`config.mk`:
```
export PLATFORM = ihp-sg13g2
export DESIGN_NAME = bcd_e3_serial_conv_flat
export DESIGN_NICKNAME = d
export VERILOG_FILES = /design/src/rtl/bcd_e3_serial_conv_pkg.sv /design/src/rtl/bcd_e3_serial_conv_if.sv /design/src/rtl/bcd_e3_serial_conv_digit_fsm.sv /design/src/rtl/bcd_e3_serial_conv.sv /design/src/flat_wrapper.sv
export SDC_FILE = /design/constraint.sdc
export NUM_CORES = 1
export LEC_CHECK = 0
export BUFFER_PORTS_ARGS = -buffer_cell sg13g2_buf_4
export CAP_MARGIN = 25
export CORE_AREA = 25 25 88 91
export DETAILED_ROUTE_END_ITERATION = 8
export DIE_AREA = 0 0 113 116
export SYNTH_ARGS = -nofsm -noshare
export SYNTH_HDL_FRONTEND = slang
export SYNTH_HIERARCHICAL = 1
export SYNTH_SLANG_ARGS = --single-unit
```
`constraint.sdc`:
```
create_clock -name clk -period 2.9 [get_ports clk]
set_input_delay 0.58 -clock clk [delete_from_list [all_inputs] [get_ports clk]]
set_output_delay 0.58 -clock clk [all_outputs]
set_load 0.01 [all_outputs]
```
`src/rtl/bcd_e3_serial_conv_pkg.sv`:
```
`default_nettype none
// ============================================================================
// Package   : bcd_e3_pkg
// Purpose   : Shared constants, the bit-index state type and the digit
//             validity helper for the BCD / Excess-3 serial converter.
// Revision  : 1.0 - initial release
// ============================================================================
package bcd_e3_pkg;

  localparam logic       DIR_BCD2E3 = 1'b0;
  localparam logic       DIR_E32BCD = 1'b1;

  localparam logic [3:0] E3_OFFSET  = 4'b0011;

  localparam logic [3:0] BCD_MAX    = 4'd9;
  localparam logic [3:0] E3_MIN     = 4'd3;
  localparam logic [3:0] E3_MAX     = 4'd12;

  // Position of the current bit inside its digit, LSB first.
  typedef enum logic [1:0] {
    BIT0 = 2'd0,
    BIT1 = 2'd1,
    BIT2 = 2'd2,
    BIT3 = 2'd3
  } bit_idx_t;

  // True when the complete input digit is outside the legal code range.
  function automatic logic digit_invalid(input logic dir_v, input logic [3:0] digit);
    if (dir_v == DIR_BCD2E3) begin
      return digit > BCD_MAX;
    end
    return (digit < E3_MIN) || (digit > E3_MAX);
  endfunction

endpackage
`default_nettype wire

```
`src/rtl/bcd_e3_serial_conv_if.sv`:
```
`default_nettype none
// ============================================================================
// Interface : bcd_e3_serial_conv_if
// Purpose   : Serial stream bundle between the digit source (master) and the
//             converter (slave): input bit/framing plus converted outputs.
// Revision  : 1.0 - initial release
// ============================================================================
interface bcd_e3_serial_conv_if;
  logic d_in;
  logic in_valid;
  logic in_sof;
  logic dir;
  logic d_out;
  logic out_valid;
  logic out_sof;
  logic out_eof;
  logic err_digit;
  logic err_word;

  modport master (
    output d_in, in_valid, in_sof, dir,
    input  d_out, out_valid, out_sof, out_eof, err_digit, err_word
  );

  modport slave (
    input  d_in, in_valid, in_sof, dir,
    output d_out, out_valid, out_sof, out_eof, err_digit, err_word
  );
endinterface
`default_nettype wire

```
`src/rtl/bcd_e3_serial_conv_digit_fsm.sv`:
```
`default_nettype none
// ============================================================================
// Module    : bcd_e3_digit_fsm
// Purpose   : Per-digit Mealy core. Adds or subtracts 3 one bit at a time,
//             tracks the bit position and the carry/borrow, and (with
//             BCD_E3_ERR_CHK_EN) keeps a bit history to flag invalid digits.
// Revision  : 1.0 - initial release
// ============================================================================
module bcd_e3_digit_fsm
  import bcd_e3_pkg::*;
(
  input  wire logic clk,
  input  wire logic reset,
  input  wire logic accept,     // bit is part of a word this cycle
  input  wire logic restart,    // accepted start-of-frame: treat as bit 0
  input  wire logic d_in,
  input  wire logic dir_eff,
  output logic      d_out,
  output logic      last_bit    // accepted bit is bit 3 of its digit
`ifdef BCD_E3_ERR_CHK_EN
  ,
  output logic      digit_bad   // digit completing this cycle is invalid
`endif
);

  bit_idx_t bit_idx;
  bit_idx_t k;
  logic     cb;
  logic     cb_eff;
  logic     kbit;
  logic     cb_next;

  // Bit position, constant bit and the carry/borrow of the current bit.
  always_comb begin
    k       = restart ? BIT0 : bit_idx;
    cb_eff  = (k == BIT0) ? 1'b0 : cb;
    kbit    = E3_OFFSET[k];
    if (dir_eff == DIR_BCD2E3) begin
      cb_next = (d_in & kbit) | (d_in & cb_eff) | (kbit & cb_eff);
    end else begin
      cb_next = (~d_in & (kbit | cb_eff)) | (kbit & cb_eff);
    end
    d_out    = accept ? (d_in ^ kbit ^ cb_eff) : 1'b0;
    last_bit = accept && (k == BIT3);
  end

  // Advance the bit position and carry/borrow on every accepted bit.
  always_ff @(posedge clk or posedge reset) begin
    if (reset) begin
      bit_idx <= BIT0;
      cb      <= 1'b0;
    end else if (accept) begin
      bit_idx <= bit_idx_t'(k + 2'd1);
      cb      <= cb_next;
    end
  end

`ifdef BCD_E3_ERR_CHK_EN
  logic [2:0] hist;

  // Capture bits 0..2 of the digit so bit 3 can judge the whole code.
  always_ff @(posedge clk or posedge reset) begin
    if (reset) begin
      hist <= 3'b000;
    end else if (accept) begin
      case (k)
        BIT0:    hist[0] <= d_in;
        BIT1:    hist[1] <= d_in;
        BIT2:    hist[2] <= d_in;
        default: hist    <= hist;
      endcase
    end
  end

  assign digit_bad = last_bit && digit_invalid(dir_eff, {d_in, hist});
`endif

endmodule
`default_nettype wire

```
`src/rtl/bcd_e3_serial_conv.sv`:
```
`default_nettype none
// ============================================================================
// Module    : bcd_e3_serial_conv
// Purpose   : Bit-serial BCD <-> Excess-3 converter with word framing,
//             runtime direction select and optional invalid-digit flags.
//             Optional feature macro: BCD_E3_ERR_CHK_EN (err_digit/err_word).
// Revision  : 1.0 - initial release
// ============================================================================
module bcd_e3_serial_conv
  import bcd_e3_pkg::*;
#(
  parameter int NUM_DIGITS = 4
) (
  input  wire logic             clk,
  input  wire logic             reset,
  bcd_e3_serial_conv_if.slave   bus
);

  localparam int              CW         = (NUM_DIGITS > 1) ? $clog2(NUM_DIGITS) : 1;
  localparam logic [CW-1:0]   LAST_DIGIT = CW'(NUM_DIGITS - 1);

  logic          in_word;
  logic          dir_q;
  logic [CW-1:0] digit_cnt;

  logic          sof_acc;
  logic          accept;
  logic          dir_eff;
  logic [CW-1:0] digit_eff;
  logic          last_digit;
  logic          last_bit;

  assign sof_acc    = bus.in_valid & bus.in_sof;
  assign accept     = bus.in_valid & (bus.in_sof | in_word);
  assign dir_eff    = bus.in_sof ? bus.dir : dir_q;
  assign digit_eff  = bus.in_sof ? '0 : digit_cnt;
  assign last_digit = (digit_eff == LAST_DIGIT);

  assign bus.out_valid = bus.in_valid;
  assign bus.out_sof   = sof_acc;
  assign bus.out_eof   = last_bit & last_digit;

`ifdef BCD_E3_ERR_CHK_EN
  logic digit_bad;
`endif

  bcd_e3_digit_fsm u_digit (
    .clk       (clk),
    .reset     (reset),
    .accept    (accept),
    .restart   (sof_acc),
    .d_in      (bus.d_in),
    .dir_eff   (dir_eff),
    .d_out     (bus.d_out),
    .last_bit  (last_bit)
`ifdef BCD_E3_ERR_CHK_EN
    ,
    .digit_bad (digit_bad)
`endif
  );

  // Word framing: direction latch, digit counter and in-word flag.
  always_ff @(posedge clk or posedge reset) begin
    if (reset) begin
      in_word   <= 1'b0;
      dir_q     <= DIR_BCD2E3;
      digit_cnt <= '0;
    end else if (accept) begin
      if (bus.in_sof) begin
        dir_q <= bus.dir;
      end
      if (last_bit) begin
        digit_cnt <= last_digit ? '0 : CW'(digit_eff + 1'b1);
        in_word   <= ~last_digit;
      end else begin
        digit_cnt <= digit_eff;
        in_word   <= 1'b1;
      end
    end
  end

`ifdef BCD_E3_ERR_CHK_EN
  logic err_digit_q;
  logic err_word_q;

  // Error flags: one-cycle digit pulse, word flag sticky until the next frame.
  always_ff @(posedge clk or posedge reset) begin
    if (reset) begin
      err_digit_q <= 1'b0;
      err_word_q  <= 1'b0;
    end else begin
      err_digit_q <= accept & digit_bad;
      if (sof_acc) begin
        err_word_q <= 1'b0;
      end else if (accept & digit_bad) begin
        err_word_q <= 1'b1;
      end
    end
  end

  assign bus.err_digit = err_digit_q;
  assign bus.err_word  = err_word_q;
`else
  assign bus.err_digit = 1'b0;
  assign bus.err_word  = 1'b0;
`endif

endmodule
`default_nettype wire
```
`src/flat_wrapper.sv`:
```
// flat-port wrapper written by rule: the top's interface ports become plain ports
module bcd_e3_serial_conv_flat import bcd_e3_pkg::*;
#(
  parameter int NUM_DIGITS = 4
)
  (clk, reset, bus_d_in, bus_in_valid, bus_in_sof, bus_dir, bus_d_out, bus_out_valid, bus_out_sof, bus_out_eof, bus_err_digit, bus_err_word);
  bcd_e3_serial_conv_if bus_i ();
  input  wire logic clk;
  input  wire logic reset;
  input wire logic [$bits(bus_i.d_in)-1:0] bus_d_in;
  input wire logic [$bits(bus_i.in_valid)-1:0] bus_in_valid;
  input wire logic [$bits(bus_i.in_sof)-1:0] bus_in_sof;
  input wire logic [$bits(bus_i.dir)-1:0] bus_dir;
  output wire logic [$bits(bus_i.d_out)-1:0] bus_d_out;
  output wire logic [$bits(bus_i.out_valid)-1:0] bus_out_valid;
  output wire logic [$bits(bus_i.out_sof)-1:0] bus_out_sof;
  output wire logic [$bits(bus_i.out_eof)-1:0] bus_out_eof;
  output wire logic [$bits(bus_i.err_digit)-1:0] bus_err_digit;
  output wire logic [$bits(bus_i.err_word)-1:0] bus_err_word;
  assign bus_i.d_in = bus_d_in;
  assign bus_i.in_valid = bus_in_valid;
  assign bus_i.in_sof = bus_in_sof;
  assign bus_i.dir = bus_dir;
  assign bus_d_out = bus_i.d_out;
  assign bus_out_valid = bus_i.out_valid;
  assign bus_out_sof = bus_i.out_sof;
  assign bus_out_eof = bus_i.out_eof;
  assign bus_err_digit = bus_i.err_digit;
  assign bus_err_word = bus_i.err_word;
  bcd_e3_serial_conv #(.NUM_DIGITS(NUM_DIGITS)) u_core (.clk(clk), .reset(reset), .bus(bus_i));
endmodule
```
==> impl_metrics.env, run 1 <==
export IMPL_status="complete, no violations"
export IMPL_period_share=0.693
export IMPL_antenna_found_initial=0
export IMPL_synthTopCellsByCount="inv_1, dfrbpq_1, o21ai_1"
export IMPL_hold_buffers=0
export IMPL_cpMostUsedCell="buf_4"
export IMPL_track_usage=0.0169
export IMPL_synthMuxAreaShare=0.0698
export IMPL_cts_root_buf="buf_2"
export IMPL_fin_util=0.232
export IMPL_fin_crit_ns=2.01
export IMPL_tightestPinTransition_ns=0.226
export IMPL_core_area_um2=4010
export IMPL_worst_path_buf_inv=3
export IMPL_crit_path_end_kind="output pin"
export IMPL_setup_viol=0
export IMPL_routedWlPerCell_um=23.0
export IMPL_syn_area_um2=780
export IMPL_first_pass_iters=4
export IMPL_routabilityCongestion=0.473
export IMPL_netlist_top_cells_area="dfrbpq_1, mux2_1, o21ai_1"
export IMPL_area_delta_synth_final_pct=19.1
export IMPL_antenna_left=0
export IMPL_place_area_um2=896
export IMPL_leakagePower_nw=196
export IMPL_synth_most_common_cell="inv_1"
export IMPL_grt_max_degree=9
export IMPL_via_per_inst=5.94
export IMPL_ir_drop_mv=0.862
export IMPL_synth_xor_area_frac=0.0186
export IMPL_synth_top_cell_by_area="dfrbpq_1"
export IMPL_row_count=17
export IMPL_h_tree_depth=1
export IMPL_fin_area_um2=929
export IMPL_drt_iter0_drc=41
export IMPL_drive_gt1_frac=0.238
export IMPL_ys_flop_type="dfrbpq_1"
export IMPL_final_setup_tns_ns=0
export IMPL_synth_comb_area_leader="simple AND/OR/NAND/NOR gates"
export IMPL_drv_slew=0
export IMPL_hpwlAfterDp_mm=1.19
export IMPL_start_util=0.195
export IMPL_finalNetCount=70
export IMPL_cts_max_path_buffers=2
export IMPL_syn_inst=52
export IMPL_fin_ws_ns=0.891
export IMPL_worstSkewPairLatency_ns=0.15
export IMPL_ctsResizeCount=0
export IMPL_drcViolationCount=0
export IMPL_arrival_ns=1.43
export IMPL_grt_ovfl_total=0
export IMPL_cp_cell_sequence="buf_4, nand2_1, inv_1, nor2b_2, and3_1, and4_1, buf_4"
export IMPL_ys_types=23
export IMPL_startpoint_type="primary input"
export IMPL_rsz0062_at_grt="false"
export IMPL_max_freq_ghz=0.498
export IMPL_pre_cts_ws_ns=0.906
export IMPL_finClkSkew_ns=0.00827
export IMPL_synth_compound_area_share=0.158
export IMPL_power_density_nw_per_um2=276
export IMPL_clk_pin_slew_ns=0.04
export IMPL_fp_dieH_um=116
export IMPL_fp_dieW_um=113
export IMPL_slew_headroom=0.910
export IMPL_grt_pass1_wl_mm=2.26
export IMPL_crit_path_max_fanout=7
export IMPL_final_hold_violation_count=0
export IMPL_yosysSeqAreaShare=0.440
export IMPL_n_antenna_cell=0
export IMPL_worstPathRequired_ns=2.32
export IMPL_cts_sinks=7
export IMPL_yosys_area_share_simple=0.221
export IMPL_drv_cap=0
export IMPL_critPathKind="primary input to output pin"
export IMPL_grt_pass1_vias=376
export IMPL_slowest_stage="and3_1"
export IMPL_synth_top_cell_area_share=0.440
export IMPL_num_tap_cells=0
export IMPL_fanout_violations=0
export IMPL_worst_path_largest_cell_delay_ns=0.20
export IMPL_io_pins=12
export IMPL_num_vias=374
export IMPL_cts_setup_buffers=0
export IMPL_hold_class="flip-flop to flip-flop"
export IMPL_total_power_mw=0.256
export IMPL_cts_buffers=3
export IMPL_wl_mm=1.45
export IMPL_postSynthAreaPerCell_um2=15.0
export IMPL_die_area_um2=13100
export IMPL_cp_top_family="simple AND/OR/NAND/NOR gates"
export IMPL_yosysWarnings=5
export IMPL_synth_seq_cells=7
export IMPL_cts_tree="done"
export IMPL_portBuffers=9
## layout by cell type, fill, tap and decap left out, drive strengths merged
cell    Yosys  layout
and2        1       1
nor2b       2       2
a22oi       2       2
a221oi      1       1
and4        1       1
dfrbpq      7       7
nand3b      1       1
nand2       3       3
buf         3      12
nor2        2       2
mux2        3       3
xor2        1       1
nand4       2       2
nor3        1       1
nand2b      2       2
and3        1       1
a21oi       3       3
inv         8       9
nand3       1       1
tielo       1       2
o21ai       6       6
## power by group
| group | total, mW | internal (mW) | switching [mW] |
|---|---|---|---|
| Combinational | 0.0506 | 0.0288 | 0.0218 |
| Sequential | 0.162 | 0.150 | 0.0120 |
| Clock | 0.0434 | 0.0214 | 0.0218 |
| Total | 0.256 | 0.200 | 0.0555 |
## sequential cells by signal, summed over array words and instances, names as in the netlist
register                count
u_core/digit_cnt            2
u_core/dir_q                1
u_core/in_word              1
u_core/u_digit/bit_idx      2
u_core/u_digit/cb           1
## through the flow
stage / hold slack [ns] / std cells
2_1_floorplan: 0.289 / 53
3_3_place_gp: 0.310 / 59
3_5_place_dp: 0.312 / 59
4_1_cts: 0.324 / 63
5_1_grt: 0.350 / 63
6_report: 0.324 / 63
## path summary, 6_finish.rpt
path                                          startpoint                                    end  slack, ns  depth (start not counted)
setup / recovery                            bus_in_valid                            bus_out_eof       0.89                          7
hold / removal             u_core/u_digit/cb$_DFFE_PP0P_          u_core/u_digit/cb$_DFFE_PP0P_       0.32                          2
setup reg to reg              u_core/in_word$_DFFE_PP0P_        u_core/digit_cnt[1]$_DFFE_PP0P_       1.72                          6
hold reg to reg            u_core/u_digit/cb$_DFFE_PP0P_          u_core/u_digit/cb$_DFFE_PP0P_       0.32                          2
max in group asynchronous                          reset        u_core/digit_cnt[1]$_DFFE_PP0P_       2.15                          2
min in group asynchronous                          reset  u_core/u_digit/bit_idx[1]$_DFFE_PP0P_       0.68                          2
## final cells by class
| class | count | area [um2] |
|---|---|---|
| clock inverter | 1 | 5.44 |
| inverter | 8 | 43.5 |
| tie | 2 | 14.5 |
| multi-input combinational | 33 | 365 |
| fill | 288 | 3080 |
| clock buffer | 3 | 27.2 |
| sequential | 7 | 343 |
| timing repair buffer | 9 | 131 |
## cell families (layout without fill, tap and decap cells)
group,Yosys count,count (layout)
and+or+nand+nor,17,17
AOI/OAI and AO/OA,12,12
buffers and inverters,11,21
DFF,7,7
muxes,3,3
other,1,2
xor gates and xnor gates,1,1
## routing by layer
layer	global-route usage	wire [um]	up-vias
Metal1	-	-	200
Metal2	0.0331	687	164
Metal4	0	27	0
Metal5	0	0	-
Metal3	0.0342	734	10
## worst register-to-register path: stages (launching register included)
cell and delay [ns]:
dfrbpq_1 0.22, o21ai_1 0.08, inv_1 0.12, and3_1 0.21, nand4_1 0.24, nor3_2 0.11, nand2b_1 0.09
(Power assumes the default switching activity.)
==> run 2, diff against run 1 <==
==> constraint.sdc (replaced) <==
create_clock -name clk -period 1.97 [get_ports clk]
set_input_delay 0.394 -clock clk [delete_from_list [all_inputs] [get_ports clk]]
set_output_delay 0.394 -clock clk [all_outputs]
set_load 0.01 [all_outputs]
==> impl_metrics.env, run 2 (same netlist as run 1, synthesis figures left out) <==
export IMPL_status="complete, no violations"
export IMPL_critPathKind="primary input to output pin"
export IMPL_layout_cells_non_filler=63
export IMPL_worstSkewPairLatency_ns=0.15
export IMPL_clk_pin_slew_ns=0.05
export IMPL_hold_class="flip-flop to flip-flop"
export IMPL_final_hold_violation_count=0
export IMPL_worst_path_buf_inv=3
export IMPL_cts_setup_buffers=0
export IMPL_cp_top_family="simple AND/OR/NAND/NOR gates"
export IMPL_fin_crit_ns=1.63
export IMPL_pre_cts_ws_ns=0.346
export IMPL_power_density_nw_per_um2=411
export IMPL_crit_path_end_kind="output pin"
export IMPL_antenna_left=0
export IMPL_fillerInstances=292
export IMPL_ctsResizeCount=0
export IMPL_fin_ws_ns=0.342
export IMPL_whs_ns=0.330
export IMPL_start_util=0.195
export IMPL_row_count=17
export IMPL_fanout_violations=0
export IMPL_grt_pass1_wl_mm=2.40
export IMPL_cts_sinks=7
export IMPL_period_share=0.826
export IMPL_worstPathRequired_ns=1.58
export IMPL_drv_slew=0
export IMPL_core_area_um2=4010
export IMPL_cpMostUsedCell="buf_4"
export IMPL_leakagePower_nw=195
export IMPL_grt_ovfl_total=0
export IMPL_cts_root_buf="buf_2"
export IMPL_portBuffers=9
export IMPL_grt_max_degree=9
export IMPL_crit_path_max_fanout=7
export IMPL_routedWlPerCell_um=24.4
export IMPL_n_antenna_cell=0
export IMPL_final_setup_tns_ns=0
export IMPL_cts_buffers=3
export IMPL_drive_gt1_frac=0.238
export IMPL_ir_drop_mv=3.57
export IMPL_multi_input_area_um2=365
export IMPL_max_freq_ghz=0.614
export IMPL_hold_buffers=0
export IMPL_track_usage=0.0176
export IMPL_routabilityCongestion=0.474
export IMPL_area_delta_synth_final_pct=19.1
export IMPL_total_power_mw=0.382
export IMPL_slowest_stage="and3_1"
export IMPL_cp_cell_sequence="buf_4, nand2_1, inv_1, nor2b_2, and3_1, and4_1, buf_4"
export IMPL_drv_cap=0
export IMPL_fp_dieW_um=113
export IMPL_io_pins=12
export IMPL_drt_iter0_drc=56
export IMPL_rsz0062_at_grt="false"
export IMPL_h_tree_depth=1
export IMPL_hpwlAfterDp_mm=1.19
export IMPL_seq_area_um2=343
export IMPL_die_area_um2=13100
export IMPL_grt_pass1_vias=386
export IMPL_arrival_ns=1.23
export IMPL_num_vias=382
export IMPL_startpoint_type="primary input"
export IMPL_slew_headroom=0.923
export IMPL_reg_top3="u_core/digit_cnt x2, u_core/u_digit/bit_idx x2"
export IMPL_num_tap_cells=0
export IMPL_finalNetCount=70
export IMPL_tightestPinTransition_ns=0.194
export IMPL_wl_mm=1.54
export IMPL_final_cell_mix="inv_1, buf_4, dfrbpq_1"
export IMPL_drcViolationCount=0
export IMPL_setup_viol=0
export IMPL_cts_tree="done"
export IMPL_finClkSkew_ns=0.00109
export IMPL_antenna_found_initial=0
export IMPL_fp_dieH_um=116
export IMPL_worst_path_largest_cell_delay_ns=0.19
export IMPL_first_pass_iters=4
export IMPL_dp_cells=59
export IMPL_via_per_inst=6.06
export IMPL_cts_max_path_buffers=2
run 2: cell counts in the layout (fill, tap and decap cells not counted):
Identical to the previous run, type by type.
run 2: final timing paths:
kind | startpoint | end | slack (ns) | depth (start not counted)
min in group asynchronous | reset | u_core/u_digit/bit_idx[0]$_DFFE_PP0P_ | 0.48 | 2
worst min-delay path | u_core/dir_q$_DFFE_PP0P_ | u_core/dir_q$_DFFE_PP0P_ | 0.33 | 1
worst min register to register | u_core/dir_q$_DFFE_PP0P_ | u_core/dir_q$_DFFE_PP0P_ | 0.33 | 1
worst max-delay path | bus_in_valid | bus_out_eof | 0.34 | 7
worst max register to register | u_core/in_word$_DFFE_PP0P_ | u_core/digit_cnt[1]$_DFFE_PP0P_ | 0.81 | 6
max in group asynchronous | reset | u_core/digit_cnt[0]$_DFFE_PP0P_ | 1.41 | 2
run 2: worst reg2reg max path, delay by kind of cell (launching register included):
kind	cells	stage delay [ns]
simple gates	4	0.62
flops	1	0.22
buf+inv	1	0.13
compound gates	1	0.08
run 2: metal layers:
metal,GRT usage,up-vias,wire length [um]
Metal5,0,-,0
Metal4,0,0,22
Metal3,0.0316,7,736
Metal2,0.0394,175,778
Metal1,-,200,-
run 2: layout make-up:
| cell class | instances | area share |
|---|---|---|
| clock buffer | 3 | 0.0293 |
| clock inverter | 1 | 0.00586 |
| inverter | 8 | 0.0469 |
| multi-input combinational | 33 | 0.393 |
| sequential | 7 | 0.369 |
| tie | 2 | 0.0156 |
| timing repair buffer | 9 | 0.141 |
run 2: metrics by stage:
step,utilization,cell area (um2)
floorplan,-,787
global placement,0.224,896
detailed placement,0.224,896
CTS,0.232,929
global route,0.232,929
finish,0.232,929
run 2: power breakdown:
part / total, mW / switching, mW / internal, mW
sequential: 0.238 / 0.0176 / 0.221
clock: 0.0684 / 0.0365 / 0.0317
combinational: 0.0754 / 0.0330 / 0.0424
==> run 3, diff against run 2 <==
==> constraint.sdc (replaced) <==
create_clock -name clk -period 1.6 [get_ports clk]
set_input_delay 0.32 -clock clk [delete_from_list [all_inputs] [get_ports clk]]
set_output_delay 0.32 -clock clk [all_outputs]
set_load 0.01 [all_outputs]
==> impl_metrics.env, run 3 (same netlist as run 1, synthesis figures left out) <==
export IMPL_status="complete, no violations"
export IMPL_drv_cap=0
export IMPL_clk_pin_slew_ns=0.05
export IMPL_final_cell_mix="inv_1, buf_4, dfrbpq_1"
export IMPL_via_per_inst=5.72
export IMPL_area_delta_synth_final_pct=20.9
export IMPL_sw_frac_of_total=0.226
export IMPL_core_area_um2=4010
export IMPL_cpMostUsedCell="buf_4"
export IMPL_period_share=0.884
export IMPL_crit_path_max_fanout=7
export IMPL_routabilityCongestion=0.472
export IMPL_max_freq_ghz=0.707
export IMPL_worst_path_largest_cell_delay_ns=0.20
export IMPL_leakagePower_nw=193
export IMPL_tightestPinTransition_ns=0.196
export IMPL_cts_setup_buffers=0
export IMPL_drcViolationCount=0
export IMPL_cp_cell_sequence="buf_4, nand2_1, inv_1, nor2b_2, and3_1, and4_1, buf_4"
export IMPL_num_vias=372
export IMPL_wl_metal3_um=721
export IMPL_top_usage_layer="Metal2"
export IMPL_drive_gt1_frac=0.231
export IMPL_crit_path_end_kind="output pin"
export IMPL_p_switching_mw=0.106
export IMPL_cts_sinks=7
export IMPL_ctsResizeCount=0
export IMPL_grt_pass1_vias=392
export IMPL_slowest_stage="and3_1"
export IMPL_portBuffers=9
export IMPL_grt_max_degree=8
export IMPL_io_pins=12
export IMPL_final_hold_violation_count=0
export IMPL_grt_pass1_wl_mm=2.48
export IMPL_metal3_usage=0.0328
export IMPL_drt_metal2_wl_um=802
export IMPL_die_area_um2=13100
export IMPL_fp_dieW_um=113
export IMPL_p_int_mw=0.364
export IMPL_rsz0062_at_grt="false"
export IMPL_worstPathRequired_ns=1.28
export IMPL_pwr_share_seq=0.626
export IMPL_regToRegSetupSlack_ns=0.50
export IMPL_antenna_found_initial=0
export IMPL_row_count=17
export IMPL_final_setup_tns_ns=0
export IMPL_power_density_nw_per_um2=499
export IMPL_fin_crit_ns=1.41
export IMPL_cts_max_path_buffers=2
export IMPL_cts_root_buf="buf_2"
export IMPL_setup_viol=0
export IMPL_first_pass_iters=4
export IMPL_p_clk_frac=0.176
export IMPL_drv_slew=0
export IMPL_worstSkewPairLatency_ns=0.16
export IMPL_finalNetCount=72
export IMPL_use_metal2=0.0401
export IMPL_arrival_ns=1.09
export IMPL_routedWlPerCell_um=23.5
export IMPL_ir_drop_mv=5.03
export IMPL_num_tap_cells=0
export IMPL_wl_metal4_um=5
export IMPL_whs_ns=0.326
export IMPL_hold_buffers=0
export IMPL_wl_mm=1.53
export IMPL_fanout_violations=0
export IMPL_track_usage=0.0181
export IMPL_drt_iter0_drc=35
export IMPL_cts_tree="done"
export IMPL_antenna_left=0
export IMPL_finClkSkew_ns=0.00913
export IMPL_hold_class="flip-flop to flip-flop"
export IMPL_combPwrFrac=0.198
export IMPL_grt_ovfl_total=0
export IMPL_reg_top3="u_core/digit_cnt x2, u_core/u_digit/bit_idx x2"
export IMPL_startpoint_type="primary input"
export IMPL_n_antenna_cell=0
export IMPL_cts_buffers=3
export IMPL_critPathKind="primary input to output pin"
export IMPL_fp_dieH_um=116
export IMPL_hpwlAfterDp_mm=1.19
export IMPL_grt_use_metal4=0
export IMPL_start_util=0.195
export IMPL_h_tree_depth=1
export IMPL_slew_headroom=0.922
run 3: worst max-delay path, delay by kind of cell:
kind          cells  cell delay [ns]
buf+inv           3             0.23
simple gates      4             0.55
run 3: per-stage QoR:
stage | setup slack [ns] | instances | total power [mW] | util | cell area [um2]
final | 0.186 | 65 | 0.470 | 0.235 | 943
after global routing | 0.120 | 65 | 0.493 | 0.235 | 943
after CTS | 0.191 | 65 | 0.472 | 0.235 | 943
after detailed placement | 0.196 | 61 | 0.389 | 0.227 | 911
after global placement | 0.219 | 61 | 0.387 | 0.227 | 911
after floorplan | 0.350 | 53 | 0.357 | - | 787
run 3: path summary, 6_finish.rpt:
path | start | endpoint | depth (start not counted)
worst max-delay path | bus_in_valid | bus_out_eof | 7
worst min-delay path | u_core/dir_q$_DFFE_PP0P_ | u_core/dir_q$_DFFE_PP0P_ | 1
worst max register to register | u_core/u_digit/bit_idx[0]$_DFFE_PP0P_ | u_core/digit_cnt[1]$_DFFE_PP0P_ | 5
worst min register to register | u_core/dir_q$_DFFE_PP0P_ | u_core/dir_q$_DFFE_PP0P_ | 1
max in group asynchronous | reset | u_core/dir_q$_DFFE_PP0P_ | 2
min in group asynchronous | reset | u_core/u_digit/bit_idx[0]$_DFFE_PP0P_ | 2
run 3: cell type report:
type	instances	area, um2
fill	295	3070
multi-input combinational	33	365
sequential	7	343
timing repair buffer	11	145
inverter	8	43.5
clock buffer	3	27.2
tie	2	14.5
clock inverter	1	5.44
run 3: per-layer routing:
metal	vias to the layer above	part of all wire
Metal1	204	-
Metal2	166	0.52
Metal3	2	0.47
Metal4	0	0.0033
Metal5	-	0
run 3: power groups by stage:
stage	logic (mW)	clock network, mW	registers [mW]
after floorplan	0.0674	0	0.290
after global placement	0.0912	0	0.296
after detailed placement	0.0930	0	0.297
after CTS	0.0935	0.0845	0.294
after global routing	0.103	0.0918	0.298
final	0.0932	0.0828	0.294
